==> src/rtl/alu_wide_seq.sv <==
// alu_wide_seq: runs a NUM_WORDS*WIDTH-bit add/sub/cmp/adc as a sequence of
// WIDTH-bit operations on one external ALU. It processes the LS word first,
// chains the carry through adc/sbc and accumulates Z over every word.
module alu_wide_seq #(
  parameter int unsigned WIDTH     = 8,
  parameter int unsigned NUM_WORDS = 4,
  parameter int unsigned FLAGS_W   = 4,
  parameter int unsigned OPER_W    = 3,
  parameter int unsigned FLAG_C    = 0,
  parameter int unsigned FLAG_Z    = 1,
  parameter logic [OPER_W-1:0] ALU_ADD = OPER_W'(0),
  parameter logic [OPER_W-1:0] ALU_SUB = OPER_W'(1),
  parameter logic [OPER_W-1:0] ALU_ADC = OPER_W'(2),
  parameter logic [OPER_W-1:0] ALU_SBC = OPER_W'(3)
) (
  input  logic                         i_clk,
  input  logic                         i_reset,
  input  logic                         i_start,
  input  logic [1:0]                   i_op_sel,
  input  logic [NUM_WORDS*WIDTH-1:0]   i_a_in,
  input  logic [NUM_WORDS*WIDTH-1:0]   i_b_in,
  input  logic [FLAGS_W-1:0]           i_flags_in,
  output logic                         o_busy,
  output logic                         o_done,
  output logic [NUM_WORDS*WIDTH-1:0]   o_result,
  output logic [FLAGS_W-1:0]           o_flags_out,
  output logic [OPER_W-1:0]            o_alu_oper,
  output logic [WIDTH-1:0]             o_alu_a,
  output logic [WIDTH-1:0]             o_alu_b,
  output logic [FLAGS_W-1:0]           o_alu_flags_in,
  input  logic [WIDTH-1:0]             i_alu_out,
  input  logic [FLAGS_W-1:0]           i_alu_flags_out
);

  localparam int unsigned TOT_W = NUM_WORDS * WIDTH;
  localparam int unsigned IDX_W = (NUM_WORDS > 1) ? $clog2(NUM_WORDS) : 1;

  localparam logic [1:0] OP_ADD = 2'b00;
  localparam logic [1:0] OP_SUB = 2'b01;
  localparam logic [1:0] OP_CMP = 2'b10;
  localparam logic [1:0] OP_ADC = 2'b11;

  typedef enum logic [1:0] {
    S_IDLE = 2'd0,
    S_RUN  = 2'd1,
    S_DONE = 2'd2
  } state_t;

  state_t             r_state;
  state_t             w_next;
  logic [IDX_W-1:0]   r_idx;
  logic [TOT_W-1:0]   r_a;
  logic [TOT_W-1:0]   r_b;
  logic [1:0]         r_op;
  logic [FLAGS_W-1:0] r_flags;
  logic               r_c;
  logic               r_z;
  logic [TOT_W-1:0]   r_result;
  logic [FLAGS_W-1:0] r_flags_out;
  logic               r_busy;
  logic               r_done;

  logic               w_last;
  logic               w_first;
  logic               w_subtract;
  logic [WIDTH-1:0]   w_word_a;
  logic [WIDTH-1:0]   w_word_b;
  logic [FLAGS_W-1:0] w_fin_flags;

  assign w_last     = (r_idx == IDX_W'(NUM_WORDS - 1));
  assign w_first    = (r_idx == '0);
  assign w_subtract = (r_op == OP_SUB) || (r_op == OP_CMP);

  assign o_busy      = r_busy;
  assign o_done      = r_done;
  assign o_result    = r_result;
  assign o_flags_out = r_flags_out;

  // Next state, ALU drive for the current word, and final flag merge
  always_comb begin
    w_next         = r_state;
    o_alu_oper     = ALU_ADD;
    o_alu_a        = '0;
    o_alu_b        = '0;
    o_alu_flags_in = '0;
    w_word_a       = '0;
    w_word_b       = '0;
    w_fin_flags    = r_flags;

    for (int unsigned w = 0; w < NUM_WORDS; w++) begin
      if (r_idx == IDX_W'(w)) begin
        w_word_a = r_a[w*WIDTH +: WIDTH];
        w_word_b = r_b[w*WIDTH +: WIDTH];
      end
    end

    w_fin_flags[FLAG_C] = i_alu_flags_out[FLAG_C];
    w_fin_flags[FLAG_Z] = r_z & i_alu_flags_out[FLAG_Z];

    case (r_state)
      S_IDLE: begin
        if (i_start) w_next = S_RUN;
      end
      S_RUN: begin
        o_alu_a                = w_word_a;
        o_alu_b                = w_word_b;
        o_alu_flags_in         = r_flags;
        o_alu_flags_in[FLAG_C] = r_c;
        if (r_op == OP_ADC)  o_alu_oper = ALU_ADC;
        else if (w_subtract) o_alu_oper = w_first ? ALU_SUB : ALU_SBC;
        else                 o_alu_oper = w_first ? ALU_ADD : ALU_ADC;
        if (w_last) w_next = S_DONE;
      end
      S_DONE: begin
        w_next = S_IDLE;
      end
      default: begin
        w_next = S_IDLE;
      end
    endcase
  end

  // State, operand latch, carry/Z chaining and result capture
  always_ff @(posedge i_clk or posedge i_reset) begin
    if (i_reset) begin
      r_state     <= S_IDLE;
      r_idx       <= '0;
      r_a         <= '0;
      r_b         <= '0;
      r_op        <= OP_ADD;
      r_flags     <= '0;
      r_c         <= 1'b0;
      r_z         <= 1'b1;
      r_result    <= '0;
      r_flags_out <= '0;
      r_busy      <= 1'b0;
      r_done      <= 1'b0;
    end else begin
      r_state <= w_next;
      r_busy  <= (w_next != S_IDLE);
      r_done  <= (w_next == S_DONE);
      case (r_state)
        S_IDLE: begin
          if (i_start) begin
            r_a     <= i_a_in;
            r_b     <= i_b_in;
            r_op    <= i_op_sel;
            r_flags <= i_flags_in;
            r_c     <= (i_op_sel == OP_ADC) ? i_flags_in[FLAG_C] : (i_op_sel != OP_ADD);
            r_z     <= 1'b1;
            r_idx   <= '0;
          end
        end
        S_RUN: begin
          r_c <= i_alu_flags_out[FLAG_C];
          r_z <= r_z & i_alu_flags_out[FLAG_Z];
          if (r_op != OP_CMP) begin
            for (int unsigned w = 0; w < NUM_WORDS; w++) begin
              if (r_idx == IDX_W'(w)) r_result[w*WIDTH +: WIDTH] <= i_alu_out;
            end
          end
          if (w_last) r_flags_out <= w_fin_flags;
          else        r_idx       <= r_idx + IDX_W'(1);
        end
        default: begin
        end
      endcase
    end
  end

endmodule

==> config.mk <==
export PLATFORM = asap7
export DESIGN_NAME = alu_wide_seq
export DESIGN_NICKNAME = d
export VERILOG_FILES = /design/src/rtl/alu_wide_seq.sv
export SDC_FILE = /design/constraint.sdc
export NUM_CORES = 1
export LEC_CHECK = 0
export BUFFER_PORTS_ARGS = -buffer_cell BUFx4_ASAP7_75t_R
export CORE_AREA = 1 1 11.4 15.7
export CORNER = WC
export DETAILED_ROUTE_END_ITERATION = 10
export DIE_AREA = 0 0 12.4 16.7
export PLACE_DENSITY_LB_ADDON = 0.25
export SLEW_MARGIN = 10
export SYNTH_ARGS = -nofsm -noshare
export SYNTH_HDL_FRONTEND = slang
export SYNTH_SLANG_ARGS = --single-unit
==> constraint.sdc <==
# times in ps, capacitances in fF
create_clock -name i_clk -period 790 [get_ports i_clk]
set_clock_uncertainty 15 [all_clocks]
set_input_delay 0 -clock i_clk [delete_from_list [all_inputs] [get_ports i_clk]]
set_output_delay 0 -clock i_clk [all_outputs]
set_load 2 [all_outputs]
==> reports/metrics.csv <==
metric,value,unit
path_max_fanout,21,
hold_depth,6,
drive_gt1_frac,0.592,
syn_area_per_cell,0.144,µm²
clock_path_buffers,2,
synthTopCellsByArea,"DFFASRHQNx1, OA21x2, NAND2x1, OA211x2, INVx1",
cts.sinks,112,
fmax,1590,MHz
timing.rr.start,r_idx[1],
synth_comb_area_leader,compound AO/OA/AOI/OAI gates,
grt_pass1_vias,6450,
cts-root-buf,BUFx4,
worstSetupStartpointType,flip-flop,
drt-total-wl,2060,µm
cpMaxStageDelayCell,DFFASRHQNx1,
vias,7137,
nets,1137,
crit_required,775,ps
min_to,r_op[1],
p_leak,1230,nW
synth_seq_area_share,0.528,
cts_setup_buffers,0,
wire_per_inst,1.77,µm
start_util,0.532,
ios,146,
drc,0,
syn_to_final_growth,50.8,%
synth_flop_cell,DFFASRHQNx1,
finalPower,822,µW
synthTopCellsByCount,"OA21x2, DFFASRHQNx1, INVx1, NAND2x1, OR2x2",
synth.cell_area,80.4,µm²
wl_m2,648,µm
row_count,54,
max-cap-violations,0,
port_buffers,142,
synth-adder-area-share,0,
worstSkewPairLatency,97,ps
setup_tns,0,ps
grt_usage,0.113,
grt_max_degree,68,
worst-r2r-cell-count,5,
synth-compound-area-share,0.241,
cp_slowest_stage_delay,183,ps
setup_violations,0,
first_pass_iters,4,
first_iter_violations,145,
fillers,626,
cts_made_buffers,9,
vdd_drop_max,3.61,mV
final-hold-violation-count,0,
cts_resized,0,
dieWidth,12.4,µm
htree_levels,3,
period_minus_slack,631,ps
gr-total-overflow,0,
via_per_inst,6.13,
routabilityCongestion,0.528,
setup.worst_path.class,flip-flop to output port,
ant_nets,0,
core-area,151,µm²
worst_pin_slew,263,ps
outcome,finished clean,
reg2reg_slack,199,ps
synth_top_cell_by_area,DFFASRHQNx1,
async_flop_share,1.00,
synth-seq-cells,112,
synth_xor_xnor_area_share,0,
synth.distinct_cells,20,
dpl.hpwl,1250,µm
cts_tree,done,
dieArea,207,µm²
post-route-period-util,0.798,
cp_cell_sequence,INVx1 > OA211x2 > OA21x2 > BUFx4,
wl_m3,1120,µm
slew_headroom,0.179,
worstHoldPathType,primary input to flip-flop,
die_y,16.7,µm
yosysMostFrequentCell,OA21x2,
min_from,i_op_sel[1],
crit_path_end_kind,output port,
wl_m4,222,µm
path_clk_slew,46,ps
postSynthCellCount,557,
p_per_area,6780,mW/mm²
synth_top_area_frac,0.528,
drv_slew,0,
grt_pass1_wl,3070,µm
r2r-end,o_result[23],
yosysWarnings,1,
diodes,0,
cts_hold_buf,182,
rsz0062_at_grt,no,
synth-simple-area-share,0.149,
crit_arrival,616,ps
## layout by cell type, fill, tap and decap left out
cell type    synthesis  layout
INVx2                2       2
NOR2x1               4       4
BUFx8                0       1
OA211x2             35      35
INVx4                0       2
BUFx4                0     151
BUFx3                2       3
INVx1               82      81
AND3x1               4       4
TIELOx1              1       1
DFFASRHQNx1        112     112
INVx6                0       1
OR3x1               11      11
OA21x2             123     123
TIEHIx1              1     112
INVx3                0       1
AND2x2               6       6
BUFx10               0       2
BUFx5                0       1
BUFx2               25     260
NAND2x1             75      75
OR2x2               36      36
OR3x2                1       1
AO21x1              30      30
OAI21x1              1       1
## report_power, final
part	internal [mW]	switching [mW]
clock	0.0296	0.0425
combinational	0.273	0.203
sequential	0.235	0.0376
total	0.538	0.283
## layer usage
metal	vias to the layer above	part of all wire	GRT usage
M7	-	0	0
M6	0	0	0
M5	0	0.033	0.0307
M4	79	0.11	0.0260
M3	561	0.54	0.253
M2	3826	0.31	0.241
M1	2671	-	-
## registers in the layout, indices dropped and copies added, names as in the netlist, 2 cells and up
register and count:
r_idx 2, r_a 32, r_flags 3, o_result 32, r_op 2, o_flags_out 4, r_b 32
## worst max-delay path by stage
stage                    to      from  cells after the start
2_1_floorplan           r_z   i_reset                      1
3_3_place_gp   o_result[23]  r_idx[1]                      4
3_5_place_dp   o_result[23]  r_idx[1]                      4
4_1_cts          o_alu_a[7]  r_idx[1]                      4
5_1_grt          o_alu_a[1]  r_idx[1]                      4
6_report         o_alu_a[1]  r_idx[1]                      4
## stage by stage
step                      instance area, µm²  setup WS [ps]  utilization  hold WS [ps]  std cells
after floorplan                         85.3           93.2            -        -0.154        668
after global placement                   101            248        0.666          37.0        890
after detailed placement                 101            242        0.666          37.2        890
after CTS                                116            169        0.765         -51.8       1087
after global routing                     121            140        0.802        -0.854       1164
final                                    121            159        0.802          3.61       1164
## critical path: cells and delay by family, from the launching register on
kind	cells	cell delay (ps)
compound gates	2	149
buf+inv	2	183
flops	1	183
## logic make-up after synthesis
| kind of cell | after synthesis |
|---|---|
| AO/OA/AOI/OAI | 189 |
| other | 2 |
| AND/OR/NAND/NOR | 137 |
| buffers and inverters | 117 |
| flip-flops | 112 |
## area by class of cell
type	count	area (µm²)	share of cell area
flip-flops and latches	112	42.5	0.350
repair buffers	406	33.8	0.279
multi-input cells	326	31.4	0.259
tie cells	113	4.94	0.0408
inverters	84	3.75	0.0309
well taps	108	3.15	0.0260
clock buffers	12	1.50	0.0124
clock inverters	3	0.277	0.00228
Note: power is estimated with default switching activity, not from simulation.
